[src/rtl/game_pkg.sv]
// rtl/game_pkg.sv - shared sprite types and defaults for the game datapath
package game_pkg;

  typedef logic signed [15:0] coord_t;

  typedef enum logic [3:0] {
    ST_IDLE    = 4'b0001,
    ST_LAUNCH  = 4'b0010,
    ST_MOVING  = 4'b0100,
    ST_EXPIRED = 4'b1000
  } bullet_state_t;

  localparam logic [3:0] DEFAULT_COLOR = 4'hF;

endpackage

[src/rtl/rect_hit.sv]
// rtl/rect_hit.sv - combinational signed point-in-rectangle test for sprites
module rect_hit
  import game_pkg::*;
(
  input  coord_t x,
  input  coord_t y,
  input  coord_t w,
  input  coord_t h,
  input  coord_t px,
  input  coord_t py,
  output logic   hit
);

  coord_t x_end;
  coord_t y_end;

  assign x_end = x + w;
  assign y_end = y + h;
  assign hit   = (px >= x) && (px < x_end) && (py >= y) && (py < y_end);

endmodule

[src/rtl/bullet_unit.sv]
// rtl/bullet_unit.sv - player bullet launch, flight, retirement and raster hit
module bullet_unit
  import game_pkg::*;
#(
  parameter int         BULLET_W = 2,
  parameter int         BULLET_H = 8,
  parameter int         SHIP_W   = 16,
  parameter logic [3:0] COLOR    = DEFAULT_COLOR
) (
  input  logic               clk,
  input  logic               rst,
  input  logic               fire,
  input  logic               frame,
  input  logic               screen_line,
  input  logic [7:0]         speed,
  input  logic signed [15:0] screen_x,
  input  logic signed [15:0] screen_y,
  input  logic signed [15:0] spaceship_x,
  input  logic signed [15:0] spaceship_y,
  output logic               drawing,
  output logic [3:0]         pixel,
  output logic signed [15:0] bullet_x,
  output logic signed [15:0] bullet_y,
  output logic [3:0]         bullet_state
);

  localparam coord_t SPAWN_DX = coord_t'(SHIP_W / 2 - BULLET_W / 2);
  localparam coord_t BW       = coord_t'(BULLET_W);
  localparam coord_t BH       = coord_t'(BULLET_H);
  localparam coord_t EXPIRE_Y = -BH;

  bullet_state_t state;
  coord_t        next_y;
  logic          hit;
  logic          on_screen;
  logic          unused_line;

  assign unused_line  = screen_line;
  assign next_y       = bullet_y - coord_t'({8'b0, speed});
  assign on_screen    = hit && (state == ST_LAUNCH || state == ST_MOVING);
  assign bullet_state = state;

  rect_hit u_hit (
    .x  (bullet_x),
    .y  (bullet_y),
    .w  (BW),
    .h  (BH),
    .px (screen_x),
    .py (screen_y),
    .hit(hit)
  );

  always_ff @(posedge clk) begin
    if (!rst) begin
      state    <= ST_IDLE;
      bullet_x <= '0;
      bullet_y <= '0;
      drawing  <= 1'b0;
      pixel    <= '0;
    end else begin
      drawing <= on_screen;
      pixel   <= on_screen ? COLOR : 4'h0;
      case (state)
        ST_IDLE: begin
          if (fire) begin
            state    <= ST_LAUNCH;
            bullet_x <= spaceship_x + SPAWN_DX;
            bullet_y <= spaceship_y - BH;
          end
        end
        ST_LAUNCH: begin
          // The entering strobe only arms flight; movement starts on the next one.
          if (frame) state <= ST_MOVING;
        end
        ST_MOVING: begin
          if (frame) begin
            bullet_y <= next_y;
            if (next_y <= EXPIRE_Y) state <= ST_EXPIRED;
          end
        end
        ST_EXPIRED: state <= ST_IDLE;
        default:    state <= ST_IDLE;
      endcase
    end
  end

endmodule

[config.mk]
export PLATFORM = asap7
export DESIGN_NAME = bullet_unit
export DESIGN_NICKNAME = d
export VERILOG_FILES = /design/src/rtl/game_pkg.sv /design/src/rtl/rect_hit.sv /design/src/rtl/bullet_unit.sv
export SDC_FILE = /design/constraint.sdc
export NUM_CORES = 1
export LEC_CHECK = 0
export BUFFER_PORTS_ARGS = -buffer_cell BUFx2_ASAP7_75t_R
export CELL_PAD_IN_SITES_DETAIL_PLACEMENT = 0
export CELL_PAD_IN_SITES_GLOBAL_PLACEMENT = 1
export CORE_MARGIN = 2
export CORE_UTILIZATION = 43
export CORNER = TC
export DETAILED_ROUTE_END_ITERATION = 8
export GPL_TIMING_DRIVEN = 1
export PLACE_DENSITY = 0.9
export SYNTH_ARGS = -nofsm -noshare
export SYNTH_HDL_FRONTEND = slang
export SYNTH_SLANG_ARGS = --single-unit
[constraint.sdc]
# times in ps, capacitances in fF
create_clock -name clk -period 571 [get_ports clk]
set_clock_uncertainty 20 [all_clocks]
set_input_delay 114.2 -clock clk [delete_from_list [all_inputs] [get_ports clk]]
set_output_delay 114.2 -clock clk [all_outputs]
set_load 1 [all_outputs]
==> results.txt, run 1 <==
----------------------------------------------------
[Status]
  Status ... complete, no violations

[Power and ir drop]
  Switching component of the power ... roughly 140 uW
  Total power after layout ... between 300 and 400 uW
  Combinational cell fraction of total power ... a little over half
  Switch share ... 36.1%
  Clock share of power ... between 15 and 20%
  Static Leak ... approximately 64 nW
  Power per unit of standard cell area ... ~5200 nW/um2
  Internal power summed over all cells ... 245 uW
  Fraction of power consumed by sequential logic ... 31.3%
  Peak supply drop ... between 1 and 1.5 mV

[STA]
  Tightest slew margin relative to the limit ... approximately 43%
  Max-slew violations ... 0
  Hold violation total from the final report ... 0
  Setup TNS ... 0 ps
  Final setup violation count ... 0
  Final clock period utilization by the worst path ... a little under nine tenths
  Min Hold Slack ... approximately 65 ps
  Least-Margin Pin Slew ... roughly 180 ps
  Fmax ... a little over 2000 MHz
  Minimum period implied by the final worst setup slack ... between 400 and 500 ps
  Unrepaired setup endpoints after global routing ... false

[Clock tree]
  Cts bufs inserted ... 5
  Clock latency of the later-clocked register in the worst-skew pair ... approximately 56 ps
  Deepest level of the CTS H-tree ... 2
  Hold_buf cts ... 0
  Resized Gates After CTS ... 0
  CTS Root Cell ... BUFx4_ASAP7_75t_R
  Clock input transition at the sequential cells of the worst setup and hold paths ... about 23 ps
  # Post-CTS Setup Buffers ... 0
  Clock Sinks ... 37
  Maximum buffer depth of the clock tree ... 2
  TritonCTS clock tree ... built

[Finish]
  Most common cell after layout, fill and taps aside ... BUFx2_ASAP7_75t_R
  Area grow syn2layout ... 14.4%
  Count of placed standard cells in the final layout, fillers left out ... between 700 and 800
  Share of layout cells above drive strength 1 ... a little over half
  Post-layout nets ... 734
  Number of inserted diodes ... 0
  Finished layout cell area ... 74.4 um2
  Commonest cells after routing, fill and taps aside ... 117 x BUFx2_ASAP7_75t_R, 57 x AO21x1_ASAP7_75t_R, 51 x INVx1_ASAP7_75t_R

[Floorplanning]
  Area of the die ... 266 um2
  Row cnt ... 44
  Vertical die dimension ... roughly 16 um
  Effective utilization at floorplan ... approximately 45%
  Ports placed on the boundary ... ~120
  Core area ... around 140 um2
  Die outline width ... 16.3 um

[Global routing]
  Total routing resource utilization after global routing ... under 10%
  Global-route wire length before repair ... around 2.5 mm
  Pin count of the biggest net entering global routing ... 39
  Vias in the first global route ... just over 5000
  Congestion Overflow GR ... 0

[Worst setup path]
  Peak fanout along the critical path ... 9
  Startpoint type of the worst setup path ... flop
  Startpoint-to-endpoint class of the critical path ... reg -> reg
  Data required time of the worst path ... between 500 and 600 ps
  Element type at the critical path end ... flop
  Critical path data arrival time ... 510 ps
  Setup slack of the most critical reg-to-reg path ... around 85 ps

[Detailed routing]
  Pre-Repair DR Iteration Count ... 4
  Overall via count from detail_route ... roughly 5600
  Post-detailed-routing wire length ... between 1.5 and 2 mm
  Remaining design rule violation count ... 0
  Antenna viol nets, final ... 0
  Post-DR vias/cell ... between 7 and 8
  Number of DRC markers after the initial detailed-route iteration ... 173
  Routed wirelength normalized by instance count ... roughly 2.1 um

[Place]
  Post-detail-place hpwl ... 1.29 mm
  Placer's final routability congestion estimate ... a little under 0.6
  Dpl cells ... approximately 740
  # port buffers ... 116
  Total placed instance area ... between 70 and 80 um2

[Synth]
  Xor/xnor share of the synthesized area ... around an eighth
  Synthesized-area fraction occupied by ao, oa, aoi and oai cells ... between 30% and 40%
  Cell type with the largest total area after synthesis ... DFFHQNx1_ASAP7_75t_R
  Largest cells by area after synthesis ... DFFHQNx1_ASAP7_75t_R 17%, XNOR2x2_ASAP7_75t_R 7.9%, OA211x2_ASAP7_75t_R 7.7%
  Adder and majority gate portion of the synthesized area ... under 10%
  Unique masters post-synth ... between 40 and 50
  Yosys reg bits ... 37
  Synthesized area per cell ... between 0.1 and 0.15 um2
  Post-synthesis share of cell area spent on and, or, nand and nor gates ... around a quarter
  Netlist Area Pre-Place ... around 65 um2
  Sequential share of the synthesized area ... between 10% and 20%
  Mapped Nets ... ~650
  Combinational family with the most area after synthesis ... compound AO/OA/AOI/OAI gates
  Post-synthesis instance total ... between 500 and 600
  Yosys Warn Count ... 1
  Yosys top cell area share ... roughly 17%

[Run]
  Max Cap Violations ... 0

[Hold path]
  Class of the tightest hold or removal check ... reg -> reg

----------------------------------------------------
-- kinds of logic after synthesis --
| group | Yosys count |
|---|---|
| xor+xnor | 51 |
| buf+inv | 88 |
| simple gates | 181 |
| fa+ha+maj | 16 |
| flops | 37 |
| compound gates | 195 |
-- layout make-up --
class / count / area, um2
Clock buffer: 8 / 0.991
Fill cell: 819 / 70.6
Inverter: 52 / 2.29
Multi-Input combinational cell: 443 / 49.2
Sequential cell: 37 / 10.8
Tap cell: 88 / 2.57
Timing Repair Buffer: 117 / 8.54
-- critical path, stage by stage, from the launching register on --
cell and delay (ps):
DFFHQNx1_ASAP7_75t_R 80, OR4x2_ASAP7_75t_R 66, OR4x2_ASAP7_75t_R 59, OR3x2_ASAP7_75t_R 49, NOR2x1_ASAP7_75t_R 19, NOR2x1_ASAP7_75t_R 13
OR3x1_ASAP7_75t_R 29, OA211x2_ASAP7_75t_R 37, OA33x2_ASAP7_75t_R 42, OAI21x1_ASAP7_75t_R 16, AND5x2_ASAP7_75t_R 41
-- cell usage after synthesis, drive strengths merged --
library cell	number
OA21	31
BUF	36
OA222	4
AND3	20
AND5	2
OA31	1
AND4	13
INV	52
XOR2	19
AOI211	1
AND2	40
OA211	43
OAI21	11
OR2	19
NOR2	13
OR3	38
NAND3	3
AO21	57
AO32	9
FA	1
OA22	5
OR4	7
AOI21	5
AO31	2
MAJ	15
DFFHQN	37
XNOR2	32
OA33	2
AO211	3
AO221	6
OAI22	1
NAND2	26
AO22	14
-- metal layers --
| layer | track usage [%] | vias to the layer above | routed length, um |
|---|---|---|---|
| M3 | 13.8 | 303 | 755 |
| M7 | 0 | - | 0 |
| M4 | 2.84 | 78 | 154 |
| M6 | 0 | 2 | 0 |
| M5 | 2.30 | 2 | 87 |
| M1 | - | 2224 | - |
| M2 | 14.8 | 2967 | 599 |
-- path summary, 6_finish.rpt --
kind | cells after the start | from | end
hold reg to reg | 2 | bullet_x[0] | bullet_x[0]
setup / recovery | 10 | bullet_x[1] | pixel[2]
hold / removal | 2 | bullet_x[0] | bullet_x[0]
setup reg to reg | 10 | bullet_x[1] | pixel[2]
-- registers in the layout, summed over array words and instances, names as in the netlist --
register,count
bullet_x,16
bullet_y,16
pixel,1
bullet_state,4
-- through the flow --
step / setup slack (ps) / utilization, %
after global routing: 78.4 / 51.3
after CTS: 86.5 / 51.3
final: 85.0 / 51.3
after global placement: 45.2 / 50.6
after floorplan: 76.3 / -
after detailed placement: 41.1 / 50.6
-- power groups by stage --
| stage | logic [mW] | clock network (mW) | registers (mW) |
|---|---|---|---|
| floorplan | 0.180 | 0 | 0.110 |
| global placement | 0.203 | 0 | 0.123 |
| detailed placement | 0.205 | 0 | 0.123 |
| CTS | 0.206 | 0.0593 | 0.120 |
| global route | 0.215 | 0.0616 | 0.122 |
| finish | 0.205 | 0.0586 | 0.120 |
Power figures use the tool's default switching activity.
==> run 2, diff against run 1 <==
--- a/config.mk
+++ b/config.mk
@@ -8,12 +8,12 @@
 export BUFFER_PORTS_ARGS = -buffer_cell BUFx2_ASAP7_75t_R
 export CELL_PAD_IN_SITES_DETAIL_PLACEMENT = 0
 export CELL_PAD_IN_SITES_GLOBAL_PLACEMENT = 1
-export CORE_MARGIN = 2
 export CORE_UTILIZATION = 43
 export CORNER = TC
 export DETAILED_ROUTE_END_ITERATION = 8
 export GPL_TIMING_DRIVEN = 1
-export PLACE_DENSITY = 0.9
+export PLACE_DENSITY = 0.8
+export SLEW_MARGIN = 10
 export SYNTH_ARGS = -nofsm -noshare
 export SYNTH_HDL_FRONTEND = slang
 export SYNTH_SLANG_ARGS = --single-unit
==> results.txt, run 2 (synthesized netlist as in run 1, its figures left out) <==
----------------------------------------------------
[Clock tree]
  Clock input transition at the sequential cells of the worst setup and hold paths ... 23 ps
  # Post-CTS Setup Buffers ... 0
  TritonCTS clock tree ... built
  Deepest level of the CTS H-tree ... 2
  Clock Sinks ... 37
  Hold_buf cts ... 0
  Resized Gates After CTS ... 0
  Clock latency of the later-clocked register in the worst-skew pair ... about 56 ps
  CTS Root Cell ... BUFx4_ASAP7_75t_R
  Maximum buffer depth of the clock tree ... 2
  Cts bufs inserted ... 5

[Finish]
  Post-layout nets ... between 700 and 800
  Most common cell after layout, fill and taps aside ... BUFx2_ASAP7_75t_R
  Commonest cells after routing, fill and taps aside ... 116 x BUFx2_ASAP7_75t_R, 57 x AO21x1_ASAP7_75t_R, 51 x INVx1_ASAP7_75t_R
  Number of inserted diodes ... 0
  Share of layout cells above drive strength 1 ... a little over half
  Fill cell instance count of the final layout ... ~850
  Finished layout cell area ... 74.5 um2
  Area grow syn2layout ... 14.5%

[Detailed routing]
  Overall via count from detail_route ... between 5000 and 6000
  Pre-Repair DR Iteration Count ... 4
  Post-DR vias/cell ... about 7.3
  Wire length on M4 ... roughly 100 um
  Post-detailed-routing wire length ... between 1 and 1.5 mm
  Amount of wire on M3 after detailed routing ... 711 um
  Number of DRC markers after the initial detailed-route iteration ... ~140
  Remaining design rule violation count ... 0
  Routed wirelength normalized by instance count ... between 1.5 and 2 um
  M2 WL ... approximately 610 um
  Antenna viol nets, final ... 0

[Worst setup path]
  Element type at the critical path end ... flop
  Startpoint-to-endpoint class of the critical path ... reg -> reg
  Peak fanout along the critical path ... 9
  Critical path data arrival time ... approximately 510 ps
  Data required time of the worst path ... slightly below 600 ps
  Setup slack of the most critical reg-to-reg path ... approximately 87 ps
  Gate family responsible for the most delay along the worst path ... simple AND/OR/NAND/NOR gates
  Crit-path cells ... OR4x2 -> OR4x2 -> OR3x2 -> NOR2x1 -> NOR2x1 -> OR3x1 -> OA211x2 -> OA33x2 -> OAI21x1 -> AND5x2
  Biggest cell delay along the critical path ... around 79 ps
  Worst path bufs/invs ... 0
  Worst-path cell with the longest stage delay ... DFFHQNx1_ASAP7_75t_R
  Startpoint type of the worst setup path ... flop

[Place]
  Placer's final routability congestion estimate ... 0.564
  Total placed instance area ... 73.6 um2
  Post-detail-place hpwl ... ~1.2 mm
  # port buffers ... ~120

[Status]
  Status ... complete, no violations

[Power and ir drop]
  Combinational cell fraction of total power ... 54.2%
  Power per unit of standard cell area ... between 5000 and 6000 nW/um2
  Fraction of power consumed by sequential logic ... 31.1%
  Clock share of power ... between 10 and 15%
  Switching component of the power ... between 100 and 150 uW
  Internal power summed over all cells ... roughly 240 uW
  Static Leak ... 63.7 nW
  Peak supply drop ... 1.19 mV
  Switch share ... between 30% and 40%

[Global routing]
  Pin count of the biggest net entering global routing ... 39
  Vias in the first global route ... roughly 5100
  Global-route wire length before repair ... around 2.4 mm
  Congestion Overflow GR ... 0
  Total routing resource utilization after global routing ... between 8 and 9%

[STA]
  Final setup violation count ... 0
  Tightest slew margin relative to the limit ... a little over two fifths
  Setup TNS ... 0 ps
  Final clock period utilization by the worst path ... 84.8%
  Fmax ... around 2100 MHz
  Hold violation total from the final report ... 0
  Max-slew violations ... 0
  Unrepaired setup endpoints after global routing ... false
  Least-Margin Pin Slew ... around 180 ps
  Minimum period implied by the final worst setup slack ... slightly below 500 ps

[Floorplanning]
  Ports placed on the boundary ... around 120
  Effective utilization at floorplan ... a little over two fifths
  Core area ... roughly 150 um2
  Row cnt ... 45
  Vertical die dimension ... ~14 um
  Die outline width ... 14.3 um
  Area of the die ... just over 200 um2

[Run]
  Max Cap Violations ... 0

[Hold path]
  Class of the tightest hold or removal check ... reg -> reg

----------------------------------------------------
## run 2: tightest hold or removal path: cells and delay by family, from the launching register on
family	cells	cell delay, ps
flops	1	57
compound gates	1	31
buf+inv	1	12
## run 2: layout make-up
cell class	count	area [um2]	area share [%]
Inverter	52	2.29	3.07
Clock buffer	8	0.948	1.27
Tap cell	90	2.62	3.52
Sequential cell	37	10.8	14.5
Multi-Input combinational cell	443	49.2	66.1
Timing Repair Buffer	118	8.63	11.6
## run 2: layer usage
layer / global-route usage [%] / vias to the layer above / part of all wire (%)
M1: - / 2226 / -
M2: 19.9 / 2888 / 41
M3: 17.5 / 262 / 48
M4: 2.24 / 70 / 6.8
M5: 2.37 / 0 / 4.0
M6: 0 / 0 / 0
M7: 0 / - / 0
## run 2: per-stage QoR
stage | hold WS (ps) | std cells | setup slack, ps | total power [mW] | utilization [%]
floorplan | 65.3 | 568 | 76.3 | 0.290 | -
global placement | 64.9 | 740 | 45.3 | 0.326 | 49.4
detailed placement | 64.9 | 740 | 40.6 | 0.328 | 49.4
CTS | 65.5 | 748 | 88.2 | 0.383 | 50.0
global route | 70.1 | 748 | 73.7 | 0.396 | 50.0
finish | 65.0 | 748 | 87.0 | 0.381 | 50.0
## run 2: power groups by stage
| stage | Sequential (mW) | Clock (mW) | Combinational (mW) |
|---|---|---|---|
| 6_report | 0.119 | 0.0560 | 0.207 |
| 5_1_grt | 0.120 | 0.0588 | 0.217 |
| 4_1_cts | 0.118 | 0.0568 | 0.207 |
| 3_5_place_dp | 0.122 | 0 | 0.207 |
| 3_3_place_gp | 0.122 | 0 | 0.205 |
| 2_1_floorplan | 0.110 | 0 | 0.180 |
## run 2: final timing paths
check | start | endpoint | cells past startpoint
worst min register to register | bullet_x[0] | bullet_x[0] | 2
worst max-delay path | bullet_x[2] | pixel[2] | 10
worst max register to register | bullet_x[2] | pixel[2] | 10
worst min-delay path | bullet_x[0] | bullet_x[0] | 2
==> run 3, diff against run 2 <==
--- a/config.mk
+++ b/config.mk
@@ -8,11 +8,11 @@
 export BUFFER_PORTS_ARGS = -buffer_cell BUFx2_ASAP7_75t_R
 export CELL_PAD_IN_SITES_DETAIL_PLACEMENT = 0
 export CELL_PAD_IN_SITES_GLOBAL_PLACEMENT = 1
-export CORE_UTILIZATION = 43
+export CORE_UTILIZATION = 38
 export CORNER = TC
 export DETAILED_ROUTE_END_ITERATION = 8
 export GPL_TIMING_DRIVEN = 1
-export PLACE_DENSITY = 0.8
+export PLACE_DENSITY = 0.75
 export SLEW_MARGIN = 10
 export SYNTH_ARGS = -nofsm -noshare
 export SYNTH_HDL_FRONTEND = slang
==> constraint.sdc (replaced) <==
# times in ps, capacitances in fF
create_clock -name clk -period 440 [get_ports clk]
set_clock_uncertainty 20 [all_clocks]
set_input_delay 88 -clock clk [delete_from_list [all_inputs] [get_ports clk]]
set_output_delay 88 -clock clk [all_outputs]
set_load 1 [all_outputs]
==> results.txt, run 3 (synthesized netlist as in run 1, its figures left out) <==
----------------------------------------------------
[Status]
  Status ... complete, no violations

[Global routing]
  Pin count of the biggest net entering global routing ... 38
  Global-route wire length before repair ... roughly 2.5 mm
  Congestion Overflow GR ... 0
  Total routing resource utilization after global routing ... under 10%
  Vias in the first global route ... 5500

[STA]
  Minimum period implied by the final worst setup slack ... between 400 and 500 ps
  Final setup violation count ... 0
  Min Hold Slack ... approximately 56 ps
  Least-Margin Pin Slew ... 137 ps
  Final clock period utilization by the worst path ... between 90% and 100%
  Unrepaired setup endpoints after global routing ... false
  Final critical-path setup slack ... approximately 12 ps
  Max-slew violations ... 0
  Hold violation total from the final report ... 0
  Fmax ... 2330 MHz
  Tightest slew margin relative to the limit ... approximately 57%

[Detailed routing]
  Amount of wire on M3 after detailed routing ... about 750 um
  Number of DRC markers after the initial detailed-route iteration ... between 150 and 200
  Overall via count from detail_route ... approximately 5700
  Post-detailed-routing wire length ... approximately 1.6 mm
  M2 WL ... around 620 um
  Antenna viol nets, final ... 0
  Post-DR vias/cell ... between 7 and 8
  Routed wirelength normalized by instance count ... between 1.5 and 2 um
  Wire length on M4 ... between 100 and 150 um
  Remaining design rule violation count ... 0
  Pre-Repair DR Iteration Count ... 4

[Clock tree]
  Hold_buf cts ... 0
  TritonCTS clock tree ... built
  Resized Gates After CTS ... 0
  Deepest level of the CTS H-tree ... 2
  # Post-CTS Setup Buffers ... 0
  Clock input transition at the sequential cells of the worst setup and hold paths ... approximately 22 ps
  Clock latency of the later-clocked register in the worst-skew pair ... approximately 56 ps
  CTS Root Cell ... BUFx4_ASAP7_75t_R
  Maximum buffer depth of the clock tree ... 2
  Cts bufs inserted ... 5
  Clock Sinks ... 37

[Power and ir drop]
  Fraction of power consumed by sequential logic ... between 20 and 30%
  Switch share ... a little over a third
  Clock share of power ... between 10% and 20%
  Power per unit of standard cell area ... ~6400 nW/um2
  Peak supply drop ... ~1.7 mV
  Combinational cell fraction of total power ... 59.0%
  Static Leak ... slightly below 70 nW
  Internal power summed over all cells ... approximately 320 uW
  Switching component of the power ... about 180 uW

[Finish]
  Fill cell instance count of the final layout ... slightly above 900
  Most common cell after layout, fill and taps aside ... BUFx2_ASAP7_75t_R
  Commonest cells after routing, fill and taps aside ... 117 x BUFx2_ASAP7_75t_R, 57 x AO21x1_ASAP7_75t_R, 51 x INVx1_ASAP7_75t_R
  Storage cell area ... 10.8 um2
  Combined area of the multi-input logic cells ... between 40 and 50 um2
  Finished layout cell area ... just under 80 um2
  Area grow syn2layout ... 19.9%
  Number of inserted diodes ... 0
  Post-layout nets ... between 700 and 800
  Share of layout cells above drive strength 1 ... 55.9%

[Place]
  # port buffers ... between 100 and 150
  Post-detail-place hpwl ... approximately 1.3 mm
  Pre-CTS setup slack ... -34.3 ps
  Total placed instance area ... ~77 um2
  Placer's final routability congestion estimate ... slightly below 0.6

[Worst setup path]
  Data required time of the worst path ... around 460 ps
  Startpoint type of the worst setup path ... flop
  Crit-path cells ... OR4x2 -> OR4x2 -> OR3x2 -> AND2x2 -> OA33x2 -> OA211x2 -> OA33x2 -> OAI21x1 -> AND5x2
  Startpoint-to-endpoint class of the critical path ... reg -> reg
  Worst-path cell with the longest stage delay ... DFFHQNx1_ASAP7_75t_R
  Peak fanout along the critical path ... 5
  Setup slack of the most critical reg-to-reg path ... ~12 ps
  Element type at the critical path end ... flop
  Critical path data arrival time ... 452 ps
  Biggest cell delay along the critical path ... roughly 57 ps

[Floorplanning]
  Core area ... between 150 and 200 um2
  Vertical die dimension ... 15.1 um
  Effective utilization at floorplan ... a little under 40%
  Ports placed on the boundary ... about 120
  Area of the die ... 228 um2
  Die outline width ... 15.1 um
  Row cnt ... 48

[Hold path]
  Class of the tightest hold or removal check ... in -> reg

[Run]
  Max Cap Violations ... 0

----------------------------------------------------
run 3: changes by cell type in the layout (fill, tap and decap cells not counted):
cell / before / now
AND2x2_ASAP7_75t_R: 40 / 39
AND2x4_ASAP7_75t_R: 0 / 1
AND4x1_ASAP7_75t_R: 12 / 11
AND4x2_ASAP7_75t_R: 1 / 2
BUFx10_ASAP7_75t_R: 1 / 0
BUFx2_ASAP7_75t_R: 116 / 117
BUFx3_ASAP7_75t_R: 2 / 41
BUFx4f_ASAP7_75t_R: 2 / 1
NAND2x1_ASAP7_75t_R: 26 / 25
NAND2x2_ASAP7_75t_R: 0 / 1
run 3: final timing paths:
kind	start	endpoint	cells after the start
max	bullet_x[4]	pixel[2]	9
min	spaceship_x[0]	bullet_x[0]	3
max reg2reg	bullet_x[4]	pixel[2]	9
min reg2reg	bullet_x[0]	bullet_x[0]	2
run 3: through the flow:
| step | instances | utilization, % | setup TNS (ps) | power (mW) |
|---|---|---|---|---|
| floorplan | 568 | - | -50.2 | 0.380 |
| global placement | 785 | 45.8 | -155 | 0.444 |
| detailed placement | 785 | 45.8 | -182 | 0.446 |
| CTS | 792 | 46.2 | 0 | 0.504 |
| global route | 792 | 46.2 | 0 | 0.522 |
| finish | 792 | 46.2 | 0 | 0.502 |
run 3: final cells by class:
cell class                      count  area share [%]
Multi-Input combinational cell    443            63.3
Inverter                           52            2.94
Timing Repair Buffer              157            15.4
Tap cell                           96            3.59
Sequential cell                    37            13.8
Clock buffer                        7           0.898
run 3: critical path, delay by kind of cell, from the launching register on:
family           cells  cell delay, ps
AO/OA/AOI/OAI        4             130
flip-flops           1              57
AND/OR/NAND/NOR      5             207
run 3: power by group through the flow:
stage | registers (mW) | clock network, mW | logic [mW]
floorplan | 0.143 | 0 | 0.237
global placement | 0.150 | 0 | 0.294
detailed placement | 0.150 | 0 | 0.297
CTS | 0.146 | 0.0613 | 0.297
global route | 0.147 | 0.0646 | 0.310
finish | 0.146 | 0.0600 | 0.297
run 3: routing by layer:
| metal | vias to the layer above | share of wire [%] | track usage [%] |
|---|---|---|---|
| M1 | 2303 | - | - |
| M2 | 3017 | 40 | 18.3 |
| M3 | 290 | 48 | 16.5 |
| M4 | 74 | 7.2 | 2.40 |
| M5 | 0 | 4.3 | 2.26 |
| M6 | 0 | 0 | 0 |
| M7 | - | 0 | 0 |
